The PDK used here is IHP SG13G2 with a modified .lib file: the timing, capacitance and power values were changed, while the .lef, .gds and wire RC files are unchanged. All results below are for the modified .lib, and differ from what the original PDK gives.

### src/rtl/pipe_stage_skid.sv
`default_nettype none
// ============================================================================
//  Module   : pipe_stage_skid
//  Purpose  : Parametrised pipeline stage register with a valid/ready
//             handshake and a 2-entry skid buffer. Upstream ready is
//             driven purely from registered state. Supports flush (bubble
//             insertion) and a saturating count of bubble cycles seen
//             downstream.
//  Ports    : clk, rst          - clock (rising edge), sync active-high reset
//             flush             - discard all held and incoming entries
//             in_valid/in_ready - upstream handshake (in_ready registered)
//             in_ctrl/in_data   - upstream control and data words
//             out_valid/out_ready - downstream handshake
//             out_ctrl/out_data - main entry (ctrl all-zero during bubbles)
//             occupancy         - entries held (0..2)
//             bubble_cnt        - saturating count of bubble cycles
//  Revision : 1.0 - initial release
// ============================================================================
module pipe_stage_skid #(
  parameter int CTRL_W     = 23,
  parameter int DATA_W     = 64,
  parameter bit CLEAR_DATA = 1'b0,
  parameter int CNT_W      = 16
) (
  input  logic              clk,
  input  logic              rst,
  input  logic              flush,
  input  logic              in_valid,
  output logic              in_ready,
  input  logic [CTRL_W-1:0] in_ctrl,
  input  logic [DATA_W-1:0] in_data,
  output logic              out_valid,
  input  logic              out_ready,
  output logic [CTRL_W-1:0] out_ctrl,
  output logic [DATA_W-1:0] out_data,
  output logic [1:0]        occupancy,
  output logic [CNT_W-1:0]  bubble_cnt
);

  localparam logic [CNT_W-1:0] CNT_MAX = {CNT_W{1'b1}};

  logic              main_valid;
  logic [CTRL_W-1:0] main_ctrl;
  logic [DATA_W-1:0] main_data;
  logic              skid_valid;
  logic [CTRL_W-1:0] skid_ctrl;
  logic [DATA_W-1:0] skid_data;

  logic acc;
  logic con;

  // The skid slot being empty is the only condition for accepting, so
  // in_ready never depends on out_ready within the same cycle.
  assign in_ready  = ~skid_valid;
  assign acc       = in_valid & in_ready & ~flush;
  assign con       = main_valid & out_ready;

  assign out_valid = main_valid;
  assign out_ctrl  = main_ctrl;
  assign out_data  = main_data;
  assign occupancy = {1'b0, main_valid} + {1'b0, skid_valid};

  always_ff @(posedge clk) begin
    if (rst) begin
      main_valid <= 1'b0;
      main_ctrl  <= '0;
      main_data  <= '0;
      skid_valid <= 1'b0;
      skid_ctrl  <= '0;
      skid_data  <= '0;
      bubble_cnt <= '0;
    end else begin
      // A bubble is a cycle where downstream could take an entry but none
      // is offered; flush cycles count too.
      if (out_ready && !main_valid && bubble_cnt != CNT_MAX) begin
        bubble_cnt <= bubble_cnt + 1'b1;
      end

      if (flush) begin
        main_valid <= 1'b0;
        main_ctrl  <= '0;
        skid_valid <= 1'b0;
        skid_ctrl  <= '0;
        if (CLEAR_DATA) begin
          main_data <= '0;
          skid_data <= '0;
        end
      end else if (skid_valid) begin
        // FULL: in_ready is low, so only a drain can happen.
        if (con) begin
          main_ctrl  <= skid_ctrl;
          main_data  <= skid_data;
          skid_valid <= 1'b0;
          skid_ctrl  <= '0;
        end
      end else if (main_valid) begin
        // ONE
        if (acc && con) begin
          main_ctrl <= in_ctrl;
          main_data <= in_data;
        end else if (acc) begin
          skid_valid <= 1'b1;
          skid_ctrl  <= in_ctrl;
          skid_data  <= in_data;
        end else if (con) begin
          main_valid <= 1'b0;
          main_ctrl  <= '0;
        end
      end else begin
        // EMPTY
        if (acc) begin
          main_valid <= 1'b1;
          main_ctrl  <= in_ctrl;
          main_data  <= in_data;
        end
      end
    end
  end

endmodule
`default_nettype wire

### config.mk
export PLATFORM = ihp-sg13g2
export DESIGN_NAME = pipe_stage_skid
export DESIGN_NICKNAME = d
export VERILOG_FILES = /design/src/rtl/pipe_stage_skid.sv
export SDC_FILE = /design/constraint.sdc
export NUM_CORES = 1
export LEC_CHECK = 0
export BUFFER_PORTS_ARGS = -buffer_cell sg13g2_buf_2
export CAP_MARGIN = 20
export CORE_ASPECT_RATIO = 1.25
export CORE_MARGIN = 20
export CORE_UTILIZATION = 40
export CTS_CLUSTER_DIAMETER = 80
export CTS_CLUSTER_SIZE = 7
export DETAILED_ROUTE_END_ITERATION = 7
export GPL_TIMING_DRIVEN = 0
export LIB_FILES = /design/modified/sg13g2_stdcell_typ_1p20V_25C.lib
export SLEW_MARGIN = 15
export SYNTH_ARGS = -nofsm -noshare
export SYNTH_HDL_FRONTEND = slang
export SYNTH_SLANG_ARGS = --single-unit
### constraint.sdc
create_clock -name clk -period 1.7 [get_ports clk]
set_clock_uncertainty 0.15 [all_clocks]
set_input_delay 0.34 -clock clk [delete_from_list [all_inputs] [get_ports clk]]
set_output_delay 0.34 -clock clk [all_outputs]
set_load 0.05 [all_outputs]
### ihp-sg13g2_excerpts/config.mk
# From ihp-sg13g2/config.mk (excerpt)
# A value set with ?= is a default, which the design's own settings replace.
export DONT_USE_CELLS += \
sg13g2_lgcp_1 \
sg13g2_sighold \
sg13g2_slgcp_1 \
sg13g2_dfrbp_2
export IO_PLACER_V ?= Metal2
export IO_PLACER_H ?= Metal3
export CORE_MARGIN ?= 17.5
export PLACE_DENSITY ?= 0.65
export MIN_ROUTING_LAYER    ?= Metal2
export MAX_ROUTING_LAYER    ?= Metal5
### ihp-sg13g2_excerpts/tech.lef
# From ihp-sg13g2/lef/sg13g2_tech.lef (excerpt)
LAYER Metal1
  TYPE ROUTING ;
  DIRECTION HORIZONTAL ;
  PITCH 0.42 ;
  WIDTH 0.16 ;
END Metal1
LAYER Metal2
  TYPE ROUTING ;
  DIRECTION VERTICAL ;
  PITCH 0.48 ;
  WIDTH 0.20 ;
END Metal2
LAYER Metal3
  TYPE ROUTING ;
  DIRECTION HORIZONTAL ;
  PITCH 0.42 ;
  WIDTH 0.20 ;
END Metal3
LAYER Metal4
  TYPE ROUTING ;
  DIRECTION VERTICAL ;
  PITCH 0.48 ;
  WIDTH 0.20 ;
END Metal4
LAYER Metal5
  TYPE ROUTING ;
  DIRECTION HORIZONTAL ;
  PITCH 0.42 ;
  WIDTH 0.20 ;
END Metal5
# From ihp-sg13g2/lef/sg13g2_stdcell.lef (excerpt)
SITE CoreSite
  CLASS CORE ;
  SIZE 0.48 BY 3.78 ;
END CoreSite
### ihp-sg13g2_excerpts/setRC.tcl
# From ihp-sg13g2/setRC.tcl (excerpt)
# Resistance in kohm and capacitance in pF, per um of wire. Final timing uses extracted values instead.
set_layer_rc -layer Metal2 -resistance 2.53519E-03 -capacitance 1.69121E-04
set_layer_rc -layer Metal3 -resistance 1.54329E-03 -capacitance 1.82832E-04
set_layer_rc -layer Metal4 -resistance 6.31424E-04 -capacitance 1.66454E-04
set_layer_rc -layer Metal5 -resistance 6.84051E-04 -capacitance 8.57431E-05
set_wire_rc -signal -resistance 2.07259E-03 -capacitance 1.73072E-04
set_wire_rc -clock -resistance 2.48603E-03 -capacitance 1.44812E-04
### ihp-sg13g2_excerpts/modified/cells.lib
/* modified .lib (not the original values) */
/* Excerpt of the modified library that the flow read. It holds, for a selection of cell families,
   the type with the most total area after synthesis (run 1). It also covers part of the worst setup
   path after layout (run 1). Delay tables are given for some arcs of that path, cut to the rows and
   columns near its slews and loads. Further tables are examples, with their first few index points
   only. Other cells, attributes and tables are omitted. */
/* /design/modified/sg13g2_stdcell_typ_1p20V_25C.lib (modified) */
library (sg13g2_stdcell_typ_1p20V_25C) {
  delay_model : table_lookup;
  capacitive_load_unit (1,pf);
  leakage_power_unit : "1pW";
  time_unit : "1ns";
  voltage_unit : "1V";
  input_threshold_pct_fall : 50;
  input_threshold_pct_rise : 50;
  nom_voltage : 1.2;
  output_threshold_pct_fall : 50;
  output_threshold_pct_rise : 50;
  slew_lower_threshold_pct_fall : 20;
  slew_lower_threshold_pct_rise : 20;
  slew_upper_threshold_pct_fall : 80;
  slew_upper_threshold_pct_rise : 80;
  power_lut_template (POWER_7x7ds1) {
    variable_1 : input_transition_time;
    variable_2 : total_output_net_capacitance;
  }
  lu_table_template (TIMING_DELAY_7x7ds1) {
    variable_1 : input_net_transition;
    variable_2 : total_output_net_capacitance;
  }
  power_lut_template (passive_POWER_7x1ds1) {
    variable_1 : input_transition_time;
  }
  cell (sg13g2_a21oi_1) {
    area : 9.072;
    cell_leakage_power : 220.941;
    pin (Y) {
      direction : "output";
      function : "!((A1*A2)+B1)";
      max_capacitance : 0.3;
      timing () {
        related_pin : "A1";
        timing_sense : negative_unate;
        timing_type : combinational;
        cell_rise (TIMING_DELAY_7x7ds1) {
          index_1 ("0.0186, 0.0966, 0.174");
          index_2 ("0.001, 0.0234, 0.039");
          values ( \
            "0.0384664, 0.146536, 0.220364", \
            "0.0595712, 0.173153, 0.247328", \
            "0.071124, 0.195531, 0.270649" \
          );
        }
      }
      internal_power () {
        related_pin : "B1";
        rise_power (POWER_7x7ds1) {
          index_1 ("0.0186, 0.0966, 0.174");
          index_2 ("0.001, 0.0234, 0.039");
          values ( \
            "0.00187406, 0.00224798, 0.00221348", \
            "0.00182439, 0.00204001, 0.00208015", \
            "0.00195308, 0.00197604, 0.00202576" \
          );
        }
      }
    }
    pin (A1) {
      direction : "input";
      capacitance : 0.00229058;
    }
    pin (A2) {
      direction : "input";
      capacitance : 0.00231761;
    }
    pin (B1) {
      direction : "input";
      capacitance : 0.0021875;
    }
  }
  cell (sg13g2_and3_1) {
    area : 12.7008;
    cell_leakage_power : 400.387;
    pin (X) {
      direction : "output";
      function : "(A*B*C)";
      max_capacitance : 0.3;
      timing () {
        related_pin : "A";
        timing_sense : positive_unate;
        timing_type : combinational;
        cell_rise (TIMING_DELAY_7x7ds1) {
          index_1 ("0.0186, 0.0966");
          index_2 ("0.001, 0.0234, 0.039");
          values ( \
            "0.0764153, 0.140682, 0.17805", \
            "0.103445, 0.168145, 0.205759" \
          );
        }
      }
    }
    pin (A) {
      direction : "input";
      capacitance : 0.00233286;
    }
    pin (B) {
      direction : "input";
      capacitance : 0.00231326;
    }
    pin (C) {
      direction : "input";
      capacitance : 0.00232068;
    }
  }
  cell (sg13g2_buf_1) {
    area : 7.2576;
    cell_leakage_power : 254.832;
    pin (X) {
      direction : "output";
      function : "A";
      max_capacitance : 0.3;
    }
    pin (A) {
      direction : "input";
      capacitance : 0.00160701;
    }
  }
  cell (sg13g2_buf_16) {
    area : 45.36;
    pin (X) {
      direction : "output";
      function : "A";
      max_capacitance : 4.8;
      timing () {
        related_pin : "A";
        timing_sense : positive_unate;
        timing_type : combinational;
        cell_rise (TIMING_DELAY_7x7ds1) {
          index_1 ("0.0186, 0.0966");
          index_2 ("0.001, 0.3744");
          values ( \
            "0.0682829, 0.158529", \
            "0.114204, 0.205907" \
          );
        }
      }
    }
    pin (A) {
      direction : "input";
      capacitance : 0.0121054;
    }
  }
  cell (sg13g2_buf_2) {
    area : 9.072;
    pin (X) {
      direction : "output";
      function : "A";
      max_capacitance : 0.6;
      timing () {
        related_pin : "A";
        timing_sense : positive_unate;
        timing_type : combinational;
        cell_fall (TIMING_DELAY_7x7ds1) {
          index_1 ("0.0186, 0.0966");
          index_2 ("0.001, 0.0468");
          values ( \
            "0.0744782, 0.149533", \
            "0.118741, 0.195382" \
          );
        }
      }
    }
    pin (A) {
      direction : "input";
      capacitance : 0.00185967;
    }
  }
  cell (sg13g2_buf_4) {
    area : 14.5152;
    pin (X) {
      direction : "output";
      function : "A";
      max_capacitance : 1.2;
      timing () {
        related_pin : "A";
        timing_sense : positive_unate;
        timing_type : combinational;
        cell_rise (TIMING_DELAY_7x7ds1) {
          index_1 ("0.0966, 0.174, 0.3294");
          index_2 ("0.001, 0.0936, 0.156");
          values ( \
            "0.137326, 0.231012, 0.284439", \
            "0.173324, 0.270027, 0.323249", \
            "0.22694, 0.330189, 0.382064" \
          );
        }
      }
    }
    pin (A) {
      direction : "input";
      capacitance : 0.00262853;
    }
  }
  cell (sg13g2_dfrbpq_1) {
    area : 48.9888;
    cell_leakage_power : 872.982;
    pin (Q) {
      direction : "output";
      function : "IQ";
      max_capacitance : 0.3;
      timing () {
        related_pin : "CLK";
        timing_sense : non_unate;
        timing_type : rising_edge;
        cell_fall (TIMING_DELAY_7x7ds1) {
          index_1 ("0.0186, 0.0966");
          index_2 ("0.001, 0.0234");
          values ( \
            "0.205199, 0.278127", \
            "0.255219, 0.328314" \
          );
        }
      }
    }
    pin (CLK) {
      direction : "input";
      capacitance : 0.00185569;
      internal_power () {
        rise_power (passive_POWER_7x1ds1) {
          index_1 ("0.0186, 0.0966");
          values ( \
            "0.0108259, 0.0104473" \
          );
        }
      }
    }
    pin (D) {
      direction : "input";
      capacitance : 0.000951145;
    }
    pin (RESET_B) {
      direction : "input";
      capacitance : 0.00340806;
    }
    ff (IQ,IQN) {
      clear : "RESET_B'";
      clocked_on : "CLK";
      next_state : "D";
    }
  }
  cell (sg13g2_inv_1) {
    area : 5.4432;
    cell_leakage_power : 112.776;
    pin (Y) {
      direction : "output";
      function : "!(A)";
      max_capacitance : 0.3;
      timing () {
        related_pin : "A";
        timing_sense : negative_unate;
        timing_type : combinational;
        cell_rise (TIMING_DELAY_7x7ds1) {
          index_1 ("0.0186, 0.0966");
          index_2 ("0.001, 0.0234, 0.039");
          values ( \
            "0.0238551, 0.0984804, 0.148639", \
            "0.0462067, 0.14776, 0.199917" \
          );
        }
      }
    }
    pin (A) {
      direction : "input";
      capacitance : 0.00255203;
    }
  }
  cell (sg13g2_mux2_1) {
    area : 18.144;
    cell_leakage_power : 357.192;
    pin (X) {
      direction : "output";
      function : "(!S*A0)+(S*A1)";
      max_capacitance : 0.3;
      timing () {
        related_pin : "A0";
        timing_sense : positive_unate;
        timing_type : combinational;
        cell_rise (TIMING_DELAY_7x7ds1) {
          index_1 ("0.0186, 0.0966");
          index_2 ("0.001, 0.0234");
          values ( \
            "0.0979808, 0.185564", \
            "0.142025, 0.230021" \
          );
        }
      }
      internal_power () {
        related_pin : "S";
        rise_power (POWER_7x7ds1) {
          index_1 ("0.0186, 0.0966, 0.174");
          index_2 ("0.001, 0.0234");
          values ( \
            "0.0104383, 0.010876", \
            "0.0103332, 0.0107487", \
            "0.0102974, 0.0106314" \
          );
        }
      }
    }
    pin (A0) {
      direction : "input";
      capacitance : 0.00255811;
    }
    pin (A1) {
      direction : "input";
      capacitance : 0.00265384;
    }
    pin (S) {
      direction : "input";
      capacitance : 0.00464629;
    }
  }
  cell (sg13g2_nand2_1) {
    area : 7.2576;
    cell_leakage_power : 198.239;
    pin (Y) {
      direction : "output";
      function : "!(A*B)";
      max_capacitance : 0.3;
      timing () {
        related_pin : "A";
        timing_sense : negative_unate;
        timing_type : combinational;
        cell_rise (TIMING_DELAY_7x7ds1) {
          index_1 ("0.0186, 0.0966, 0.174");
          index_2 ("0.001, 0.0234, 0.039");
          values ( \
            "0.0220365, 0.0842545, 0.126193", \
            "0.0423944, 0.125628, 0.169062", \
            "0.0525539, 0.158409, 0.207031" \
          );
        }
      }
    }
    pin (A) {
      direction : "input";
      capacitance : 0.00193357;
    }
    pin (B) {
      direction : "input";
      capacitance : 0.00199534;
    }
  }
  cell (sg13g2_nor2_1) {
    area : 7.2576;
    cell_leakage_power : 170.822;
    pin (Y) {
      direction : "output";
      function : "!(A+B)";
      max_capacitance : 0.3;
    }
    pin (A) {
      direction : "input";
      capacitance : 0.00228051;
    }
    pin (B) {
      direction : "input";
      capacitance : 0.00218929;
    }
  }
  cell (sg13g2_nor2b_2) {
    area : 12.7008;
    pin (Y) {
      direction : "output";
      function : "!(A+!B_N)";
      max_capacitance : 0.6;
      timing () {
        related_pin : "B_N";
        timing_sense : positive_unate;
        timing_type : combinational;
        cell_fall (TIMING_DELAY_7x7ds1) {
          index_1 ("0.0186, 0.0966");
          index_2 ("0.001, 0.0468, 0.078");
          values ( \
            "0.079156, 0.146648, 0.187474", \
            "0.120729, 0.189407, 0.23031" \
          );
        }
      }
    }
    pin (A) {
      direction : "input";
      capacitance : 0.00425374;
    }
    pin (B_N) {
      direction : "input";
      capacitance : 0.00201035;
    }
  }
  cell (sg13g2_nor4_2) {
    area : 21.7728;
    pin (Y) {
      direction : "output";
      function : "!(A+B+C+D)";
      max_capacitance : 0.6;
      timing () {
        related_pin : "B";
        timing_sense : negative_unate;
        timing_type : combinational;
        cell_rise (TIMING_DELAY_7x7ds1) {
          index_1 ("0.0186, 0.0966");
          index_2 ("0.001, 0.0468, 0.078");
          values ( \
            "0.120234, 0.430766, 0.639267", \
            "0.148902, 0.460936, 0.669854" \
          );
        }
      }
    }
    pin (A) {
      direction : "input";
      capacitance : 0.00431916;
    }
    pin (B) {
      direction : "input";
      capacitance : 0.00428787;
    }
    pin (C) {
      direction : "input";
      capacitance : 0.00425404;
    }
    pin (D) {
      direction : "input";
      capacitance : 0.00415048;
    }
  }
  cell (sg13g2_o21ai_1) {
    area : 9.072;
    cell_leakage_power : 350.793;
    pin (Y) {
      direction : "output";
      function : "!((A1+A2)*B1)";
      max_capacitance : 0.3;
      timing () {
        related_pin : "A1";
        timing_sense : negative_unate;
        timing_type : combinational;
        cell_rise (TIMING_DELAY_7x7ds1) {
          index_1 ("0.0186, 0.0966");
          index_2 ("0.001, 0.0234");
          values ( \
            "0.0487943, 0.163248", \
            "0.0696043, 0.186903" \
          );
        }
      }
    }
    pin (A1) {
      direction : "input";
      capacitance : 0.00320297;
    }
    pin (A2) {
      direction : "input";
      capacitance : 0.00317357;
    }
    pin (B1) {
      direction : "input";
      capacitance : 0.00304915;
    }
  }
  cell (sg13g2_or4_1) {
    area : 14.5152;
    cell_leakage_power : 338.818;
    pin (X) {
      direction : "output";
      function : "(A+B+C+D)";
      max_capacitance : 0.3;
      timing () {
        related_pin : "A";
        timing_sense : positive_unate;
        timing_type : combinational;
        cell_rise (TIMING_DELAY_7x7ds1) {
          index_1 ("0.0186, 0.0966, 0.174");
          index_2 ("0.001, 0.0234, 0.039");
          values ( \
            "0.066199, 0.134447, 0.177748", \
            "0.108417, 0.176516, 0.219832", \
            "0.137591, 0.2069, 0.250058" \
          );
        }
      }
    }
    pin (A) {
      direction : "input";
      capacitance : 0.00232906;
    }
    pin (B) {
      direction : "input";
      capacitance : 0.00224744;
    }
    pin (C) {
      direction : "input";
      capacitance : 0.00221795;
    }
    pin (D) {
      direction : "input";
      capacitance : 0.00214406;
    }
  }
  cell (sg13g2_tiehi) {
    area : 7.2576;
    cell_leakage_power : 122.519;
    pin (L_HI) {
      direction : "output";
      function : "1";
    }
  }
  cell (sg13g2_xor2_1) {
    area : 14.5152;
    cell_leakage_power : 456.498;
    pin (X) {
      direction : "output";
      function : "(A^B)";
      max_capacitance : 0.3;
      timing () {
        related_pin : "A";
        timing_sense : non_unate;
        timing_type : combinational;
        cell_rise (TIMING_DELAY_7x7ds1) {
          index_1 ("0.0186, 0.0966");
          index_2 ("0.001, 0.0234, 0.039");
          values ( \
            "0.0528536, 0.1716, 0.25293", \
            "0.0786056, 0.20139, 0.282984" \
          );
        }
      }
    }
    pin (A) {
      direction : "input";
      capacitance : 0.00459622;
    }
    pin (B) {
      direction : "input";
      capacitance : 0.00410849;
    }
  }
}
# results with the modified .lib
Use of the excerpt's cells after synthesis (run 1)
{ "synth_cells_by_type": {"columns": ["lib_cell", "n", "area_um2"], "rows": [
  ["dfrbpq_1", 192, 9405.8],
  ["mux2_1", 93, 1687.4],
  ["a21oi_1", 121, 1097.7],
  ["nor2_1", 144, 1045.1],
  ["nand2_1", 136, 987.0],
  ["buf_1", 50, 362.9],
  ["buf_2", 36, 326.6],
  ["buf_4", 4, 58.1],
  ["and3_1", 4, 50.8],
  ["buf_16", 1, 45.4],
  ["nor4_2", 2, 43.5],
  ["or4_1", 3, 43.5],
  ["inv_1", 7, 38.1],
  ["o21ai_1", 3, 27.2],
  ["xor2_1", 1, 14.5],
  ["nor2b_2", 1, 12.7],
  ["tiehi", 1, 7.3],
  ["other types (14)", 210, 2061.1],
  ["total", 1009, 17314.7]
]} }

Cell delays on the worst setup path of the routed design (run 1)
Extracted parasitics: loads include the wires, and delays are computed at the effective capacitance, not at the whole load.
{ "layout_path_start": {"path_kind": "register to register", "launch_clk_at_ns": 0.4123} }
{ "layout_arcs": {"columns": ["lib_cell", "arc", "edges", "wire_delay_in_ns", "in_slew_ns", "load_pF", "cell_delay_ns"], "rows": [
  ["dfrbpq_1", "CLK to Q", "rise to fall", 0.0000, 0.0333, 0.0069, 0.2339],
  ["buf_8", "A to X", "fall to fall", 0.0000, 0.0404, 0.0399, 0.1061],
  ["buf_2", "A to X", "fall to fall", 0.0006, 0.0366, 0.0138, 0.1056],
  ["nor2b_2", "B_N to Y", "fall to fall", 0.0000, 0.0409, 0.0158, 0.1129],
  ["nor4_2", "B to Y", "fall to rise", 0.0002, 0.0462, 0.0067, 0.1689],
  ["buf_4", "A to X", "rise to rise", 0.0001, 0.1334, 0.0177, 0.1715],
  ["buf_16", "A to X", "rise to rise", 0.0002, 0.0475, 0.0760, 0.1030],
  ["buf_8", "A to X", "rise to rise", 0.0022, 0.0401, 0.0212, 0.0905],
  ["buf_8", "A to X", "rise to rise", 0.0001, 0.0300, 0.0415, 0.0941],
  ["nor2_1", "B to Y", "rise to fall", 0.0005, 0.0405, 0.0050, 0.0432],
  ["nor3_2", "B to Y", "fall to rise", 0.0000, 0.0339, 0.0042, 0.0947]
]} }
{ "layout_path_end": {"arrival_time_ns": 1.7408, "t_required_ns": 1.7844, "slack_ns": 0.0437} }

# results with the modified .lib
==> results of run 1 <==
## metal layers
layer / vias up / GRT usage [%] / wire length, um
Metal1: 4625 / - / -
Metal2: 3859 / 24.2 / 23900
Metal3: 99 / 13.4 / 17300
Metal4: 0 / 0.158 / 1190
Metal5: - / 0 / 0
## critical path, delay by kind of cell (launching register included)
kind,cells,cell delay [ps]
and+or+nand+nor,4,410
DFF,1,230
buffers and inverters,6,670
## power groups by stage
stage | Clock, uW | Sequential [uW] | Combinational (uW)
2_1_floorplan | 0 | 6420 | 271
3_3_place_gp | 0 | 6230 | 736
3_5_place_dp | 0 | 6230 | 776
4_1_cts | 4310 | 6170 | 984
5_1_grt | 4500 | 6180 | 1090
6_report | 4240 | 6170 | 1000
## final timing paths
kind / from / end / depth (start not counted)
max reg2reg: skid_valid$_SDFF_PP0_ / out_data[43]$_SDFFE_PP0P_ / 10
min reg2reg: out_ctrl[6]$_SDFFE_PP0P_ / out_ctrl[6]$_SDFFE_PP0P_ / 2
max: skid_valid$_SDFF_PP0_ / out_data[43]$_SDFFE_PP0P_ / 10
min: out_ready / out_valid$_SDFFE_PP0N_ / 4
## through the flow
step	setup WS, ps	total power (uW)
2_1_floorplan	23.8	6690
3_3_place_gp	-246	6970
3_5_place_dp	-706	7010
4_1_cts	-62.0	11500
5_1_grt	-48.2	11800
6_report	43.7	11400
## flip-flops by register name, indices dropped and copies added (netlist names)
name	cells
skid_ctrl	23
out_valid	1
out_ctrl	23
out_data	64
skid_data	64
bubble_cnt	16
skid_valid	1
## cell usage in the layout (no fill, tap or decap), drive strengths merged
cell type	instances
or3	2
mux2	93
and4	1
buf	441
and3	4
nand3	98
dfrbpq	192
inv	7
nor2	144
dlygate4sd3	88
a21oi	121
and2	3
o21ai	3
or2	4
or4	3
nand4	4
tiehi	192
nor3	72
nor4	4
nand2	137
a22oi	2
nand3b	3
xor2	1
nor2b	10
nand2b	1
## cell type report
cell class / instances / share of cell area [%]
Tie cell: 192 / 5.50
Inverter: 7 / 0.172
Timing Repair Buffer: 381 / 17.8
Sequential cell: 192 / 37.2
Multi-Input combinational cell: 710 / 28.4
Buffer: 98 / 4.92
Clock buffer: 50 / 5.97
## kinds of logic (layout without fill, tap and decap cells)
| group | count (synthesis) | after routing | synth area share (%) |
|---|---|---|---|
| compound gates | 126 | 126 | 6.62 |
| xor+xnor | 1 | 1 | 0.0838 |
| buf+inv | 106 | 536 | 5.89 |
| flops | 192 | 192 | 54.3 |
| mux | 93 | 93 | 9.75 |
| other cells | 1 | 192 | 0.0419 |
| simple gates | 490 | 490 | 23.3 |
## repair_timing
| item | 4_1_cts | 5_1_grt |
|---|---|---|
| endpoints found under the setup margin | 167 | 155 |
| resized for setup | 125 | 70 |
| hold endpoints to repair | 88 | 0 |
| pin swaps | 3 | 12 |
| hold buffers | 88 | 0 |
| setup buffers | 20 | 2 |
==> out/summary.txt, run 1 <==
Antenna Nets Post-Route: 0
Commonest cells post-synth: dfrbpq_1, nor2_1, nand2_1
clk slew on worst S/H paths: 30 ps
synthesized instance count: 1009
Top cell by count, worst path: buf_8
Max-Cap Viols: 0
root buffer cell: buf_8
first-pass GRT wire length: 64300 um
Synth top area share: 54.3%
most used flip-flop cell after synthesis: dfrbpq_1
Starting Density: 41.1%
sequential standard cell area: 0.00941 mm2
worst skew pair latency: 410 ps
Cell Rows: 60
WS Path Type: flip-flop to flip-flop
switching portion of total power: 14.9%
area of the multi-input gates: 0.00720 mm2
Synth cell types: 31
Non-Filler Cell Area, Final: 0.0253 mm2
Starting DRT DRC Count: 322
setup slack, reg-to-reg: 40 ps
post-synth top area cell: dfrbpq_1
Worst EP arrival: 1740 ps
Die ar.: 0.0616 mm2
Tapcell Cnt: 0
Die Width: 226 um
setup TNS: 0 ps
CTS max path bufs: 3
Num CTS Buffers: 49
Internal Dissipation: 9720 uW
Hold WC Path Type: primary input to flip-flop
final core occ: 60.1%
Tmin final: 1660 ps
max incr delay on CP: 230 ps
RSZ-0062 raised after global routing: true
TritonCTS Sinks: 192
GRT overflow: 0
maximum operating frequency: 0.604 GHz
TritonCTS clock tree: built
GPL Wtd Cong: 0.527
crit-path max FO: 8
crit share post-route: 97.4%
DRT Pass-1 Iters: 4
Antenna Cells: 0
relative slew slack: 85.7%
clock group share of total power: 37.2%
max-fanout violation count: 1
Layout fillers: 2240
max-slew violations: 0
core area: 0.0421 mm2
outcome: complete, but fails checks
worst-path cell chain: buf_8 -> buf_2 -> nor2b_2 -> nor4_2 -> buf_4 -> buf_16 -> buf_8 -> buf_8 -> nor2_1 -> nor3_2
count leader, synth: dfrbpq_1
maximum VDD drop: 8210 uV
WL per Instance: 26.0 um
post-synthesis cell area: 0.0173 mm2
H-tree depth: 5
die height: 273 um
Non-Filler Instances: 1630
failing checks: fanout limit
startpoint types: flip-flop
via count: 8583
synth top area cells: dfrbpq_1, mux2_1, a21oi_1
hold slack: 41.0 ps
Seq/Total Area, Yosys: 54.3%
largest net degree at the start of global routing: 17
Max stage delay cell, worst path: dfrbpq_1
share of layout cells above drive strength 1: 24.5%
Total GRT Usage: 9.12%
Placed Instance Area: 0.0210 mm2
final wirelength: 42400 um
worst slew pin tran: 358 ps
combinational share of power: 8.8%
CP endpoint kind: flip-flop
Static Leak: 2.57 uW
Worst EP required: 1780 ps
dpl hpwl: 32500 um
total placed cells including tap cells: 1474
vias in the first global route: 9250
area grow syn2layout: 46.2%
I/O pin count: 199
IO buf count: 196
Avg Synthesized Cell Area: 17.2 um2
Nets: 1723
# DRC: 0
NetSw: 1700 uW
Ys Warns: 1
Yosys reg bits: 192
Final setup viols: 0
final hold vios: 0
PD cells: 451 mW/mm2
routed vias/inst: 5.27
sequential share of power: 54.0%
initial antenna violation count: 0
Note: power is estimated with default switching activity, not from simulation.
==> run 2: changes to the inputs <==
Settings changed: CORE_UTILIZATION 40 to 57, CTS_BUF_LIST from default to sg13g2_buf_4, PLACE_DENSITY from default to 0.84.
# results with the modified .lib
==> out/summary.txt, run 2 (synthesis gave the netlist of run 1 again) <==
GR peak layer: Metal2
Starting DRT DRC Count: 678
sequential standard cell area: 0.00941 mm2
Die Width: 196 um
area of the multi-input gates: 0.00762 mm2
max-slew violations: 0
routed vias/inst: 5.87
Nets: 1728
PD cells: 371 mW/mm2
largest net degree at the start of global routing: 17
Layout fillers: 931
CP endpoint: out_data[13]$_SDFFE_PP0P_
share of layout cells above drive strength 1: 30.1%
hold slack: 202 ps
final hold vios: 0
clk slew on worst S/H paths: 50 ps
WL per Instance: 29.3 um
total placed cells including tap cells: 1474
GPL Wtd Cong: 0.548
final worst slack: -99.2 ps
CP endpoint kind: flip-flop
crit share post-route: 106%
core area: 0.0294 mm2
root buffer cell: buf_4
maximum operating frequency: 0.556 GHz
Critical path origin: skid_valid$_SDFF_PP0_
final core occ: 86.0%
DRT Pass-1 Iters: 5
Tapcell Cnt: 0
Cell Rows: 50
routing usage on Metal4: 0.748%
Final setup viols: 58
Num CTS Buffers: 49
Static Leak: 1.01 uW
Metal2 Use GR: 35.9%
WS Path Type: flip-flop to flip-flop
r2r endpoint: out_data[13]$_SDFFE_PP0P_
failing checks: fanout limit, setup timing
vias in the first global route: 9324
Worst Hold Depth: 2
worst hold start: out_ctrl[7]$_SDFFE_PP0P_
Hold WC Path Type: flip-flop to flip-flop
dpl hpwl: 30600 um
via count: 9590
IO buf count: 196
Reg2Reg Depth: 11
Die ar.: 0.0460 mm2
Worst EP arrival: 1930 ps
CTS max path bufs: 3
Starting Density: 58.9%
die height: 235 um
crit-path max FO: 8
reg2reg start: skid_valid$_SDFF_PP0_
maximum VDD drop: 4140 uV
first-pass GRT wire length: 67600 um
Metal3 usage: 17.2%
max-fanout violation count: 1
outcome: complete, but fails checks
initial antenna violation count: 0
area grow syn2layout: 46.0%
worst skew pair latency: 480 ps
setup slack, reg-to-reg: -100 ps
Antenna Cells: 0
TritonCTS Sinks: 192
setup TNS: -2150 ps
Worst EP required: 1830 ps
TritonCTS clock tree: built
worst slew pin tran: 320 ps
Non-Filler Instances: 1635
RSZ-0062 raised after global routing: true
final wirelength: 48000 um
Tmin final: 1800 ps
H-tree depth: 5
relative slew slack: 87.2%
most common cell after layout, fill and taps aside: buf_2
GRT overflow: 0
Max-Cap Viols: 0
startpoint types: flip-flop
I/O pin count: 199
commonest cells after routing, fill and taps aside: buf_2, tiehi, dfrbpq_1
Antenna Nets Post-Route: 0
Total GRT Usage: 12.9%
# DRC: 0
-- run 2: cell count changes in the layout (fill, tap and decap cells not counted), moves of 2 or more --
cell / previous run / this run
nor2_1: 134 / 72
nor2_2: 10 / 72
buf_8: 71 / 25
buf_4: 19 / 63
nor3_1: 35 / 9
nor3_2: 37 / 63
buf_2: 230 / 236
buf_16: 24 / 22
-- run 2: worst max-delay path, cell delays in order (launching register included) --
cell and delay, ps:
dfrbpq_1 250, buf_8 100, buf_1 90, buf_8 100
nor2b_2 110, nor4_2 180, buf_4 180, buf_16 110
buf_16 90, buf_16 90, nor2_2 40, nor3_2 120
-- run 2: worst min-delay path by stage --
stage                                            end  slack (ps)
final                       out_ctrl[7]$_SDFFE_PP0P_         200
after global routing           skid_valid$_SDFF_PP0_         160
after CTS                      skid_valid$_SDFF_PP0_         140
after detailed placement  skid_ctrl[12]$_SDFFE_PP0P_         190
after global placement     out_ctrl[15]$_SDFFE_PP0P_         180
after floorplan            skid_data[0]$_SDFFE_PP0P_         170
-- run 2: where the power goes --
group	internal, uW	switching [uW]
sequential	6110	47.3
combinational	537	588
clock	1170	922
total	7820	1560
-- run 2: area by class of cell --
| class | count | share of cell area, % |
|---|---|---|
| Timing Repair Buffer | 389 | 18.9 |
| Clock buffer | 49 | 2.81 |
| Buffer | 95 | 5.23 |
| Sequential cell | 192 | 37.2 |
| Clock inverter | 1 | 0.0215 |
| Inverter | 7 | 0.172 |
| Multi-Input combinational cell | 710 | 30.1 |
| Tie cell | 192 | 5.51 |
-- run 2: per-layer routing --
| layer | vias up | routed length, um |
|---|---|---|
| Metal1 | 4639 | - |
| Metal2 | 4500 | 26500 |
| Metal3 | 449 | 18100 |
| Metal4 | 2 | 3330 |
| Metal5 | - | 16 |
-- run 2: repair_timing --
action,4_1_cts,5_1_grt
resized for setup,102,194
endpoints found under the hold margin,88,0
setup endpoints to repair,157,164
setup buffers,17,12
pin swaps,4,62
hold buffers,89,0
-- run 2: stage by stage --
| step | instance area, um2 | power (uW) | setup slack, ps |
|---|---|---|---|
| 2_1_floorplan | 18700 | 6690 | 23.8 |
| 3_3_place_gp | 20500 | 6950 | 48.8 |
| 3_5_place_dp | 21000 | 7000 | -764 |
| 4_1_cts | 24000 | 9160 | -115 |
| 5_1_grt | 25300 | 9620 | -156 |
| 6_report | 25300 | 9380 | -99.2 |
==> run 3: changes to the inputs <==
Settings changed: CORE_UTILIZATION 57 to 51, PLACE_DENSITY 0.84 to 0.79.
Clock period 1.7 ns to 1.65 ns, I/O delays scaled along.
# results with the modified .lib
==> out/summary.txt, run 3 (synthesis gave the netlist of run 1 again) <==
root buffer cell: buf_4
Tmin final: 1790 ps
WL Metal4: 2110 um
outcome: complete, but fails checks
final worst slack: -139 ps
CP endpoint kind: flip-flop
Cell Rows: 53
top sig layer: Metal4
routed vias/inst: 5.60
max-fanout violation count: 1
PD cells: 378 mW/mm2
total power: 9600 uW
most common cell after layout, fill and taps aside: buf_2
Non-Filler Instances: 1644
Final setup viols: 61
total placed cells including tap cells: 1474
maximum operating frequency: 0.559 GHz
TritonCTS clock tree: built
initial antenna violation count: 0
RSZ-0062 raised after global routing: true
WS Path Type: flip-flop to flip-flop
area grow syn2layout: 46.7%
pre-CTS WS: -740 ps
routed length on Metal3: 17100 um
CTS max path bufs: 3
NetSw: 1540 uW
core area: 0.0330 mm2
Internal Dissipation: 8060 uW
Tapcell Cnt: 0
worst-path cell chain: buf_8 -> buf_1 -> buf_8 -> nor2b_2 -> nor4_2 -> buf_8 -> buf_16 -> buf_16 -> buf_8 -> nor2_1 -> nor3_2
worst skew pair latency: 480 ps
Max-Cap Viols: 0
first-pass GRT wire length: 68000 um
Antenna Nets Post-Route: 0
setup TNS: -4710 ps
die height: 246 um
commonest cells after routing, fill and taps aside: buf_2, tiehi, dfrbpq_1
Worst EP required: 1780 ps
failing checks: fanout limit, setup timing
crit share post-route: 108%
crit-path max FO: 8
final wirelength: 45000 um
worst slew pin tran: 357 ps
Total GRT Usage: 11.7%
via count: 9203
Nets: 1736
clock group share of total power: 22.2%
relative slew slack: 85.8%
vias in the first global route: 9411
switching portion of total power: 16.1%
Antenna Cells: 0
Hold WC Path Type: primary input to flip-flop
largest net degree at the start of global routing: 17
max-slew violations: 0
final hold vios: 0
GRT overflow: 0
Top cell by count, worst path: buf_8
Static Leak: 1.43 uW
Starting DRT DRC Count: 584
clk slew on worst S/H paths: 50 ps
I/O pin count: 199
share of layout cells above drive strength 1: 28.5%
max incr delay on CP: 260 ps
Starting Density: 52.5%
hold slack: 161 ps
# DRC: 0
GPL Wtd Cong: 0.533
H-tree depth: 5
Worst EP arrival: 1920 ps
startpoint types: flip-flop
WL per Instance: 27.4 um
DRT Pass-1 Iters: 5
sequential share of power: 66.0%
IO buf count: 196
Die ar.: 0.0504 mm2
Die Width: 205 um
maximum VDD drop: 7370 uV
combinational share of power: 11.9%
Max stage delay cell, worst path: dfrbpq_1
TritonCTS Sinks: 192
Metal2 WL: 25700 um
Num CTS Buffers: 49
dpl hpwl: 31700 um
## run 3: per-stage QoR
| step | instance area (um2) | util (%) |
|---|---|---|
| after floorplan | 18700 | - |
| after global placement | 20500 | 62.1 |
| after detailed placement | 21100 | 63.8 |
| after CTS | 24900 | 75.4 |
| after global routing | 25400 | 77.0 |
| final | 25400 | 77.0 |
## run 3: metal layers
metal	GRT usage (%)	up-vias
Metal1	-	4652
Metal4	0.709	0
Metal3	15.7	283
Metal2	32.4	4268
Metal5	0	-
## run 3: path summary, 6_finish.rpt
path                             start                   endpoint  slack [ps]  cells past startpoint
min                                rst  out_data[35]$_SDFFE_PP0P_         160                      3
max              skid_valid$_SDFF_PP0_  out_data[24]$_SDFFE_PP0P_        -140                     11
max reg2reg      skid_valid$_SDFF_PP0_  out_data[24]$_SDFFE_PP0P_        -140                     11
min reg2reg  out_ctrl[10]$_SDFFE_PP0P_  out_ctrl[10]$_SDFFE_PP0P_         200                      2
## run 3: layout make-up
class                      instances  area [um2]
timing repair buffer             399        4940
multi-input combinational        710        7430
buffer                            93        1460
fill                            1307        7580
sequential                       192        9410
clock inverter                     2        10.9
inverter                           7        50.8
clock buffer                      49         711
tie                              192        1390
## run 3: repair_timing
item                                    in CTS  in global routing
hold buffers                                90                  0
setup buffers                               21                 20
cloned                                       0                  0
pin swaps                                   30                 13
endpoints found under the setup margin     167                172
resized for setup                          200                100
endpoints found under the hold margin       89                  0
## run 3: power groups by stage
stage	Combinational [uW]	Sequential (uW)	Clock (uW)
6_report	1140	6340	2130
3_3_place_gp	748	6420	0
3_5_place_dp	795	6420	0
4_1_cts	1080	6330	2140
2_1_floorplan	279	6610	0
5_1_grt	1220	6340	2340
## run 3: critical path: cells and delay by family (launching register included)
family / cells / cell delay [ps]
simple gates: 4 / 430
flops: 1 / 260
buf+inv: 7 / 740
